===== src/rtl/seq_gen_pkg.sv =====
// Shared definitions for the serial pattern generator and its detector-side logic.
package seq_gen_pkg;

  localparam int unsigned PAT_W_DEF = 8;
  localparam int unsigned DIV_W_DEF = 16;
  localparam int unsigned REP_W     = 4;
  localparam int unsigned STATE_W   = 3;

  localparam logic [STATE_W-1:0] ST_CODE_IDLE = 3'd0;
  localparam logic [STATE_W-1:0] ST_CODE_LOAD = 3'd1;
  localparam logic [STATE_W-1:0] ST_CODE_SEND = 3'd2;
  localparam logic [STATE_W-1:0] ST_CODE_DONE = 3'd3;

  typedef enum logic [STATE_W-1:0] {
    ST_IDLE = ST_CODE_IDLE,
    ST_LOAD = ST_CODE_LOAD,
    ST_SEND = ST_CODE_SEND,
    ST_DONE = ST_CODE_DONE
  } state_t;

endpackage


===== src/rtl/bit_period_timer.sv =====
// Loadable down-counter; tick_c marks the last cycle of every max(period,1)-cycle window.
module bit_period_timer #(
  parameter int unsigned DIV_W = 16
) (
  input  logic             clk,
  input  logic             clr,
  input  logic             load,
  input  logic             en,
  input  logic [DIV_W-1:0] period,
  output logic             tick_c
);

  logic [DIV_W-1:0] period_q;
  logic [DIV_W-1:0] cnt_q;

  // Counter reloads itself at zero so consecutive windows abut with no gap.
  always_ff @(posedge clk) begin
    if (clr) begin
      period_q <= '0;
      cnt_q    <= '0;
    end else if (load) begin
      period_q <= (period == '0) ? DIV_W'(1) : period;
      cnt_q    <= (period == '0) ? '0 : period - DIV_W'(1);
    end else if (en) begin
      if (cnt_q == '0) cnt_q <= period_q - DIV_W'(1);
      else             cnt_q <= cnt_q - DIV_W'(1);
    end
  end

  assign tick_c = en && (cnt_q == '0);

endmodule


===== src/rtl/seq_pattern_gen.sv =====
// Serial pattern generator: sends the low `length` bits MSB-first, repeated, at a divided bit rate.
module seq_pattern_gen
  import seq_gen_pkg::*;
#(
  parameter int unsigned PAT_W = PAT_W_DEF,
  parameter int unsigned DIV_W = DIV_W_DEF
) (
  input  logic                   clk,
  input  logic                   clr,
  input  logic                   start,
  input  logic                   abort,
  input  logic [PAT_W-1:0]       pattern,
  input  logic [$clog2(PAT_W):0] length,
  input  logic [REP_W-1:0]       repeat_cnt,
  input  logic [DIV_W-1:0]       div,
  output logic                   bit_out,
  output logic                   bit_strobe,
  output logic                   busy,
  output logic                   done,
  output logic [STATE_W-1:0]     prsnt_state
);

  localparam int unsigned LEN_W = $clog2(PAT_W) + 1;

  state_t             state_q, state_d;
  logic [PAT_W-1:0]   pat_q, pat_d;
  logic [LEN_W-1:0]   len_q, len_d;
  logic [REP_W-1:0]   rep_q, rep_d;
  logic [DIV_W-1:0]   div_q, div_d;
  logic [PAT_W-1:0]   shreg_q, shreg_d;
  logic [LEN_W-1:0]   bits_q, bits_d;
  logic [REP_W-1:0]   reps_q, reps_d;
  logic               bit_out_q, bit_out_d;
  logic               strobe_q, strobe_d;
  logic               busy_q, busy_d;
  logic               done_q, done_d;
  logic               new_bit;
  logic               tick_c;

  bit_period_timer #(
    .DIV_W (DIV_W)
  ) u_timer (
    .clk    (clk),
    .clr    (clr),
    .load   (state_q == ST_LOAD),
    .en     (state_q == ST_SEND),
    .period (div_q),
    .tick_c (tick_c)
  );

  // State, captured request, datapath and registered outputs.
  always_ff @(posedge clk) begin
    if (clr) begin
      state_q   <= ST_IDLE;
      pat_q     <= '0;
      len_q     <= '0;
      rep_q     <= '0;
      div_q     <= '0;
      shreg_q   <= '0;
      bits_q    <= '0;
      reps_q    <= '0;
      bit_out_q <= 1'b0;
      strobe_q  <= 1'b0;
      busy_q    <= 1'b0;
      done_q    <= 1'b0;
    end else begin
      state_q   <= state_d;
      pat_q     <= pat_d;
      len_q     <= len_d;
      rep_q     <= rep_d;
      div_q     <= div_d;
      shreg_q   <= shreg_d;
      bits_q    <= bits_d;
      reps_q    <= reps_d;
      bit_out_q <= bit_out_d;
      strobe_q  <= strobe_d;
      busy_q    <= busy_d;
      done_q    <= done_d;
    end
  end

  // Next-state, datapath update, and output values for the coming cycle.
  always_comb begin
    state_d = state_q;
    pat_d   = pat_q;
    len_d   = len_q;
    rep_d   = rep_q;
    div_d   = div_q;
    shreg_d = shreg_q;
    bits_d  = bits_q;
    reps_d  = reps_q;
    new_bit = 1'b0;

    unique case (state_q)
      ST_IDLE: begin
        if (start && !abort) begin
          pat_d   = pattern;
          len_d   = (length > LEN_W'(PAT_W)) ? LEN_W'(PAT_W) : length;
          rep_d   = repeat_cnt;
          div_d   = (div == '0) ? DIV_W'(1) : div;
          state_d = ST_LOAD;
        end
      end
      ST_LOAD: begin
        // Left-justify so the current bit always sits in the shift register MSB.
        shreg_d = pat_q << (LEN_W'(PAT_W) - len_q);
        bits_d  = len_q;
        reps_d  = rep_q;
        new_bit = 1'b1;
        state_d = (len_q == '0) ? ST_DONE : ST_SEND;
      end
      ST_SEND: begin
        if (tick_c) begin
          if (bits_q > LEN_W'(1)) begin
            shreg_d = {shreg_q[PAT_W-2:0], 1'b0};
            bits_d  = bits_q - LEN_W'(1);
            new_bit = 1'b1;
          end else if (reps_q != '0) begin
            shreg_d = pat_q << (LEN_W'(PAT_W) - len_q);
            bits_d  = len_q;
            reps_d  = reps_q - REP_W'(1);
            new_bit = 1'b1;
          end else begin
            state_d = ST_DONE;
          end
        end
      end
      ST_DONE: state_d = ST_IDLE;
      default: state_d = ST_IDLE;
    endcase

    if (abort && (state_q != ST_IDLE)) state_d = ST_IDLE;

    bit_out_d = (state_d == ST_SEND) && shreg_d[PAT_W-1];
    strobe_d  = (state_d == ST_SEND) && new_bit;
    busy_d    = (state_d == ST_LOAD) || (state_d == ST_SEND);
    done_d    = (state_d == ST_DONE);
  end

  assign bit_out     = bit_out_q;
  assign bit_strobe  = strobe_q;
  assign busy        = busy_q;
  assign done        = done_q;
  assign prsnt_state = state_q;

endmodule

===== config.mk =====
export PLATFORM = asap7
export DESIGN_NAME = seq_pattern_gen
export DESIGN_NICKNAME = d
export VERILOG_FILES = /design/src/rtl/seq_gen_pkg.sv /design/src/rtl/bit_period_timer.sv /design/src/rtl/seq_pattern_gen.sv
export SDC_FILE = /design/constraint.sdc
export NUM_CORES = 1
export LEC_CHECK = 0
export ABC_AREA = 1
export BUFFER_PORTS_ARGS = -buffer_cell BUFx3_ASAP7_75t_R
export CORE_AREA = 1 1 16.1 16.3
export CORNER = TC
export CTS_CLUSTER_SIZE = 12
export DETAILED_ROUTE_END_ITERATION = 10
export DIE_AREA = 0 0 17.1 17.3
export GPL_ROUTABILITY_DRIVEN = 0
export PLACE_DENSITY = 0.51
export SETUP_SLACK_MARGIN = 2.0
export SLEW_MARGIN = 0
export SYNTH_ARGS = -nofsm -noshare
export SYNTH_HDL_FRONTEND = slang
export SYNTH_SLANG_ARGS = --single-unit

===== constraint.sdc =====
# times in ps, capacitances in fF
create_clock -name clk -period 280 [get_ports clk]
set_input_delay 56 -clock clk [delete_from_list [all_inputs] [get_ports clk]]
set_output_delay 56 -clock clk [all_outputs]
set_load 1 [all_outputs]

# Word-level counts from Yosys, hierarchy flattened
# Index checks and enable logic that the tools add are counted.
# totals
regBits	87
latchBits	0
ramBits	0
rom_bits	0
in_bits	36
out_inout_bits	7
wordCells	81
n_memories	0
# classes
addsub	6
mul	0
n_div	0
n_lt_le_gt_ge	2
eq_ne	9
shifts	1
muxes	30
bitwise_logic	0
n_reduce_logical	18
# op_table
operator	count
16-bit 2-to-1 mux	6
16-bit logical NOT	3
16-bit by 1-bit subtractor with 16-bit output, second input constant	3
4-bit 2-to-1 mux	7
8-bit 2-to-1 mux	3
4-bit one-hot mux with 2 select lines	2
8-bit one-hot mux with 2 select lines	1
3-bit 2-to-1 mux	5
3-bit by 2-bit equality test with 1-bit output, second input constant	3
3-bit one-hot mux with 3 select lines	1
8-bit by 4-bit << shifter with 8-bit output	1
4-bit by 1-bit subtractor with 4-bit output, second input constant	2
3-bit by 1-bit equality test with 1-bit output, second input constant	2
2-bit != test, second input constant	3
1-bit logical AND	5
4-bit by 1-bit greater-than comparator with 1-bit output, second input constant	1
4-bit greater-than comparator, second input constant	1
4-bit logical NOT	1
1-bit 2-to-1 mux	4
4-bit AND reduction	1
4-bit nonzero test	1
4-bit subtractor, first input constant	1
3-bit logical NOT	1
3-bit != test, second input constant	1
7 further kinds	7

# Logic depth before layout (Yosys ltp)
# Gate-level depths: netlist of the first run.
# logic_depth
word_depth	8
depth_mapped	13
mapped_depth_nobuf	12

# By module
# From an unflattened synthesis of the first run, not the netlist that was laid out.
# unflattened
hier_cells	678
area_unflattened_um2	82.435
# by_module_without_submodules
module	n_inst	cells_each	area_each_um2	seq_area_each_um2
seq_pattern_gen	1	353	44.425	15.746
bit_period_timer	1	325	38.010	9.331

# Worst setup path before layout of the first run
# No wires, ideal clock.
# synth_path
path_type	reg-to-reg
startpoint	register u_timer.cnt_q[15]
endpoint	register u_timer.cnt_q[13]
arrival_ps	297.2
t_required_ps	259.4
slack_ps	-37.8
path_stages_with_launch	13
synth_period_minus_slack_ps	317.8
cell_sequence	DFFHQNx1 > NAND2x2 > NOR2x2 > NAND2x2 > NOR2x2 > AOI21x1 > NAND2x2 > NOR2x2 > NAND2x2 > INVx2 > AND3x1 > OAI21x1 > AOI21x1
# synth_via
elab_chain_len	4
# synth_rtl
element	line_no	source
start, declared	bit_period_timer.sv:14	logic [DIV_W-1:0] cnt_q;
start signal, assigned	bit_period_timer.sv:23	cnt_q <= (period == '0) ? '0 : period - DIV_W'(1);
start signal, assigned	bit_period_timer.sv:25	if (cnt_q == '0) cnt_q <= period_q - DIV_W'(1);
start signal, assigned	bit_period_timer.sv:26	else cnt_q <= cnt_q - DIV_W'(1);
16-bit logical NOT	bit_period_timer.sv:25	
16-bit 2-to-1 mux	bit_period_timer.sv:25	
16-bit 2-to-1 mux	bit_period_timer.sv:24	end else if (en) begin
16-bit 2-to-1 mux	bit_period_timer.sv:21	end else if (load) begin
# No other way between the ends. The select of a mux whose other input is x is not followed.
# A chain may end at the register's enable or synchronous reset.

# Final worst setup path of the first run
# layout_path
startpoint	register u_timer.cnt_q[5]
endpoint	register u_timer.cnt_q[8]
# layout_via
elab_chain_len	4
elab_cells_between_ends	5
# layout_rtl
element	line_no
16-bit by 1-bit subtractor with 16-bit output or 16-bit logical NOT (tied branches)	bit_period_timer.sv:26, bit_period_timer.sv:25
16-bit 2-to-1 mux (*)	bit_period_timer.sv:25
16-bit 2-to-1 mux (*)	bit_period_timer.sv:24
16-bit 2-to-1 mux (*)	bit_period_timer.sv:21
# Mark *: on every way between the ends. The rest lies on a longest branch, timed or not. The select of a mux whose other input is x is not followed.

==> results.yml, run 1 <==
synthesis:
  avgSynthCellArea_um2: 0.1209
  synth_commonest_cells: "INVx1 (94), DFFHQNx1 (86), OA21x2 (74)"
  synth-seq-cells: 86
  synth_flop_cell: "DFFHQNx1"
  ys_warn_count: 1
  synthTopCellsByArea: "DFFHQNx1 (32%), OA21x2 (9.7%), AOI21x1 (8.7%)"
  yosysTopAreaCell: "DFFHQNx1"
  netlist_instances: 645
  synth_most_common_cell: "INVx1"
  yosys.area.top_type_share_pct: 32.16
  syn_nets: 681
  netlist_area_um2: 77.99
  yosys.cell_types.count: 34
  async_flop_share_pct: 0
  yosysSeqAreaShare_pct: 32.16
finish:
  finalInstanceArea_um2: 94.20
  postLayoutCoreUtil_pct: 41.35
  syn2layout_area_growth_pct: 20.79
  fin_nets: 805
  layout-drive-gt1-share_pct: 43.78
  antennaDiodeCount: 0
detailed_routing:
  m2_length_um: 767
  wl_m3_um: 783
  vias: 5648
  dr.pass1.iters: 4
  antenna_left: 0
  drc: 0
  viasPerCell: 6.389
  wirelength_um: 1679
  dr_wl_m4_um: 94
  wl_per_cell_um: 1.899
  drt_iter0_drc: 61
timing:
  setup_violations: 32
  final_hold_viol_count: 0
  postLayoutSetupSlackWorst_ps: -41.23
  maxSlewHeadroom_pct: 76.18
  fmax_mhz: 3113
  finalClockSkew_ps: 6.012
  worst_pin_slew_ps: 76.22
  period_minus_slack_ps: 321.2
  finalSetupTns_ps: -805.9
  rsz0062_at_grt: "yes"
  period_share_pct: 114.7
  drv_slew: 0
cts:
  cts_root_buf: "BUFx4"
  ctsHoldBuffers: 0
  cts_tree: "done"
  clk_latency_ps: 66
  cts_made_buffers: 9
  cts.sinks: 86
  htree_levels: 3
  cts_buffer_depth: 2
  clk_pin_slew_ps: 28
critical_path:
  cp.buffers_inverters: 1
  endpoint_kind: "flop"
  crit_chain: "NAND2x2, NOR2x1, NAND2x2, NOR2x2, BUFx6f, AOI21x1, NAND2x1, OR4x1, AOI21x1, NAND2x1, AOI21x1"
  max_stage_delay_ps: 65
  cp-start-kind: "flop"
  slowest_stage: "DFFHQNx1"
  crit_type: "flop to flop"
  critPathMostFrequentCell: "AOI21x1"
  worst-path-max-fanout: 6
  critical_path_arrival_ps: 371
  ff2ff_setup_slack_ps: -41
  required_ps: 330
  critical_path.top_delay_family: "simple AND/OR/NAND/NOR gates"
global_route:
  grt_pass1_vias: 5411
  grt_first_pass_wirelength_um: 2693
  grt_start_max_net_pins: 31
  gr-total-overflow: 0
  gr-usage-all-layers_pct: 7.025
floorplanning:
  dieWidth_um: 17.10
  core_region_area_um2: 227.8
  fp.dieH_um: 17.30
  die_area_um2: 295.8
  start_util_pct: 34.24
  io_pins: 43
  rows: 56
pwr:
  cellLeakagePower_nw: 91.72
  powerDensity_mw_per_mm2: 13090
  total_power_w: 0.001233
  ir_worst_vdd_uv: 2922
place:
  place_area_um2: 90.95
  io_buffers: 41
  dp_slack_ps: -49.91
  dpl.hpwl_um: 1320
run:
  drv_cap: 0
run_status:
  outcome: "complete, but fails checks"
  violations: "negative setup slack"
min_path:
  min-delay-path-class: "primary input to flop"
## registers in the layout (all words and copies together) (netlist names), 2 cells and up
name and count:
bits_q 4, pat_q 8, reps_q 4, shreg_q 8
rep_q 4, len_q 4, prsnt_state 2, u_timer.cnt_q 16
div_q 16, u_timer.period_q 16
## per-layer routing
metal  vias up  GRT usage [%]  share of wire (%)
M6           0              0                  0
M1        2361              -                  -
M3         192          13.49                 47
M7           -              0                  0
M2        3071          17.39                 46
M4          24          1.511                5.6
M5           0          1.813                2.0
## per-stage QoR
step | cells | hold slack, ps
floorplan | 645 | 51.38
finish | 884 | 9.372
global placement | 858 | 53.28
detailed placement | 858 | 54.64
CTS | 884 | 6.319
global route | 884 | 4.433
## final cells by class
class | instances | area (um^2)
clock buffer | 12 | 1.443
inverter | 100 | 4.549
multi-input combinational | 431 | 46.70
tap | 112 | 3.266
clock inverter | 2 | 0.1750
sequential | 86 | 25.08
timing repair buffer | 140 | 12.95
tie | 1 | 0.04374
fill | 1165 | 133.6
## worst reg2reg max path: stages, from the launching register on
cell      delay [ps]
DFFHQNx1          65
NAND2x2           21
NOR2x1            17
NAND2x2           21
NOR2x2            24
BUFx6f            28
AOI21x1           25
NAND2x1           24
OR4x1             43
AOI21x1           16
NAND2x1           13
AOI21x1           12
## report_power, final
group / internal [W] / leakage, nW / switching, W
Combinational: 0.000280 / 70.5 / 0.000302
Clock: 0.0000982 / 2.03 / 0.000128
Sequential: 0.000405 / 19.2 / 0.0000208
## final timing paths
| kind | start | to | cells after the start |
|---|---|---|---|
| hold reg to reg | u_timer.period_q[3] | u_timer.period_q[3] | 1 |
| setup / recovery | u_timer.cnt_q[5] | u_timer.cnt_q[8] | 11 |
| hold / removal | pattern[6] | pat_q[6] | 2 |
| setup reg to reg | u_timer.cnt_q[5] | u_timer.cnt_q[8] | 11 |
## layout by cell type (no fill, tap or decap), drive strengths merged
cell type / netlist / routed
XNOR2: 1 / 1
TIELO: 1 / 1
AOI21: 58 / 58
AOI22: 4 / 4
AND3: 9 / 9
AOI221: 2 / 2
OA21: 74 / 74
OAI21: 9 / 9
AO22: 1 / 1
AND2: 30 / 30
OR4: 6 / 6
XOR2: 15 / 15
OR5: 2 / 2
OAI22: 4 / 4
BUF: 28 / 152
NAND3: 8 / 8
NOR3: 5 / 5
DFFHQN: 86 / 86
OA211: 19 / 19
INV: 100 / 102
OR3: 17 / 17
NOR2: 45 / 46
NAND2: 72 / 72
AO21: 49 / 49
## kinds of logic (layout without fill, tap and decap cells)
logic type                count (synthesis)  count (layout)  share of synthesized area (%)
AOI/OAI and AO/OA                       220             220                          30.23
and+or+nand+nor                         194             195                          25.61
buffers and inverters                   128             254                          8.656
DFF                                      86              86                          32.16
xor gates and xnor gates                 16              16                          3.290
other                                     1               1                        0.05609
## what timing repair did
item                       CTS  global route
gates cloned                 2             0
setup endpoints to repair   33            36
pin swaps                   31            18
setup buffers               10             4
gates resized for setup     12             4
Power figures use the tool's default switching activity.
==> inputs of run 2 (changes only) <==
CORE_AREA = 1 1 16.5 16.7   (was 1 1 16.1 16.3)
DIE_AREA = 0 0 17.5 17.7   (was 0 0 17.1 17.3)
SYNTH_HIERARCHICAL = 1   (was not set)
SYNTH_MINIMUM_KEEP_SIZE = 0   (was not set)
==> results.yml, run 2 <==
critical_path:
  required_ps: 332
  endpoint_kind: "flop"
  critPathMostFrequentCell: "AOI21x1"
  crit_type: "flop to flop"
  slowest_stage: "DFFHQNx1"
  max_stage_delay_ps: 59
  crit_chain: "NAND2x1, NOR2x1, NAND2x1, NOR2x2, BUFx3, AOI21x1, NAND2x2, NOR2x2, NAND2x2, XOR2x2, AOI21x1, AOI21x1"
  critical_path_arrival_ps: 367
  worst-path-max-fanout: 6
  cp-start-kind: "flop"
detailed_routing:
  maxUsedRoutingLayer: "M5"
  wl_m3_um: 790
  wl_per_cell_um: 1.824
  vias: 5788
  m2_length_um: 787
  drt_iter0_drc: 121
  dr.pass1.iters: 3
  drc: 0
  antenna_left: 0
  viasPerCell: 6.264
  dr_wl_m4_um: 76
  wirelength_um: 1685
timing:
  timing.hold.ws_ps: 5.495
  period_minus_slack_ps: 314.6
  period_share_pct: 112.3
  rsz0062_at_grt: "yes"
  maxSlewHeadroom_pct: 63.19
  drv_slew: 0
  postLayoutSetupSlackWorst_ps: -34.56
  fmax_mhz: 3179
  finalClockSkew_ps: 5.347
  worst_pin_slew_ps: 117.8
  setup_violations: 34
  final_hold_viol_count: 0
synthesis:
  netlist_area_um2: 82.44
  yosysSeqAreaShare_pct: 30.42
  synth_flop_cell: "DFFHQNx1"
  yosysTopAreaCell: "DFFHQNx1"
  yosys.cell_types.count: 41
  avgSynthCellArea_um2: 0.1216
  synth_commonest_cells: "INVx1 (96), OA21x2 (88), DFFHQNx1 (86)"
  ys_warn_count: 33
  netlist_instances: 678
  syn_nets: 714
  synth-seq-cells: 86
  synthTopCellsByArea: "DFFHQNx1 (30%), OA21x2 (11%), AOI21x1 (9.3%)"
  async_flop_share_pct: 0
  yosys.area.top_type_share_pct: 30.42
  synth_most_common_cell: "INVx1"
finish:
  final_cell_mix: "BUFx3 (125), INVx1 (93), OA21x2 (88)"
  finalInstanceArea_um2: 99.90
  fin_cells: 924
  syn2layout_area_growth_pct: 21.19
  top_regs: "div_q (16), u_timer/cnt_q (16), u_timer/period_q (16)"
  fin_nets: 841
  layout-drive-gt1-share_pct: 43.33
  final_common_cell: "BUFx3"
  nFillCells: 1208
  antennaDiodeCount: 0
pwr:
  p_switching_w: 0.0004408
  ir_worst_vdd_uv: 3627
  pwr-share-seq_pct: 35.0
  p_sw_share_pct: 36.50
  power_frac_comb_pct: 44.9
  total_power_w: 0.001208
  power.share.clock_pct: 20.1
  p_int_w: 0.0007667
  cellLeakagePower_nw: 97.07
  powerDensity_mw_per_mm2: 12090
global_route:
  gr-total-overflow: 0
  grt_first_pass_wirelength_um: 2755
  grt_pass1_vias: 5596
  grt_start_max_net_pins: 29
  gr-usage-all-layers_pct: 6.835
cts:
  cts_root_buf: "BUFx4"
  clk_pin_slew_ps: 28
  htree_levels: 3
  ctsHoldBuffers: 0
  cts_tree: "done"
  cts.sinks: 86
  cts_made_buffers: 9
  clk_latency_ps: 66
  cts_buffer_depth: 2
floorplanning:
  rows: 57
  die_area_um2: 309.8
  io_pins: 43
  core_region_area_um2: 237.7
  fp.dieH_um: 17.70
  start_util_pct: 34.68
  dieWidth_um: 17.50
place:
  dp.cells: 886
  place_area_um2: 94.81
  dpl.hpwl_um: 1312
  dp_slack_ps: -50.82
  io_buffers: 41
run:
  drv_cap: 0
run_status:
  violations: "negative setup slack"
  outcome: "complete, but fails checks"
min_path:
  min-delay-path-class: "primary input to flop"
run 2: changes by cell type after synthesis, moves of 5 or more:
| cell | change |
|---|---|
| XNOR2x2 | +7 |
| NOR2x1 | +16 |
| BUFx2 | -9 |
| OA21x2 | +14 |
| NAND2x1 | +9 |
| OA211x2 | -13 |
| BUFx6f | +5 |
| AND2x2 | -11 |
| OAI21x1 | +28 |
| NOR2x2 | -5 |
| AOI21x1 | +8 |
| OR3x1 | -13 |
| AO21x1 | -14 |
run 2: timing repair:
item | CTS | global route
cloned | 1 | 0
resized for setup | 15 | 3
setup buffers | 16 | 5
pin swaps | 34 | 11
setup endpoints to repair | 38 | 38
run 2: final timing paths:
kind,endpoint,slack [ps],cells after the start,start
worst min-delay path,shreg_q[0],5,2,clr
worst min register to register,u_timer/period_q[0],66,2,u_timer/period_q[0]
worst max-delay path,u_timer/cnt_q[5],-35,12,u_timer/cnt_q[13]
worst max register to register,u_timer/cnt_q[5],-35,12,u_timer/cnt_q[13]
run 2: per-layer routing:
metal / global-route usage (%) / up-vias
M1: - / 2428
M2: 17.31 / 3172
M3: 13.08 / 158
M4: 1.223 / 30
M5: 1.717 / 0
M6: 0 / 0
M7: 0 / -
run 2: area by class of cell:
class	instances	area (um^2)	share of cell area [%]
well taps	114	3.324	3.327
clock inverters	4	0.3208	0.3211
inverters	108	5.118	5.123
flip-flops and latches	86	25.08	25.10
repair buffers	145	13.85	13.86
multi-input cells	454	50.62	50.67
tie cells	1	0.04374	0.04378
clock buffers	12	1.545	1.547
run 2: kinds of logic (layout without fill, tap and decap cells):
kind of cell | count (synthesis) | after routing | synth area share (%)
buffers and inverters | 138 | 269 | 9.728
flip-flops | 86 | 86 | 30.42
other | 1 | 1 | 0.05306
XOR/XNOR | 21 | 21 | 4.121
AND/OR/NAND/NOR | 197 | 198 | 25.08
AO/OA/AOI/OAI | 235 | 235 | 30.60
run 2: through the flow:
step                utilization (%)  setup TNS [ps]
finish                        42.03          -808.9
global route                  42.03           -1335
CTS                           41.77          -880.6
detailed placement            39.89           -1384
global placement              39.89           -1331
floorplan                         -           -1065
run 2: worst max-delay path, delay by kind of cell (launching register included):
| kind | cells | cell delay [ps] |
|---|---|---|
| xor+xnor | 1 | 35 |
| buf+inv | 1 | 26 |
| simple gates | 7 | 135 |
| compound gates | 3 | 44 |
| flops | 1 | 59 |
run 2: power groups by stage:
stage | Combinational, W | Clock (W) | Sequential (W)
after global placement | 0.000506 | 0 | 0.000439
after detailed placement | 0.000507 | 0 | 0.000439
after CTS | 0.000540 | 0.000250 | 0.000423
after floorplan | 0.000401 | 0 | 0.000438
after global routing | 0.000568 | 0.000258 | 0.000425
final | 0.000542 | 0.000243 | 0.000423
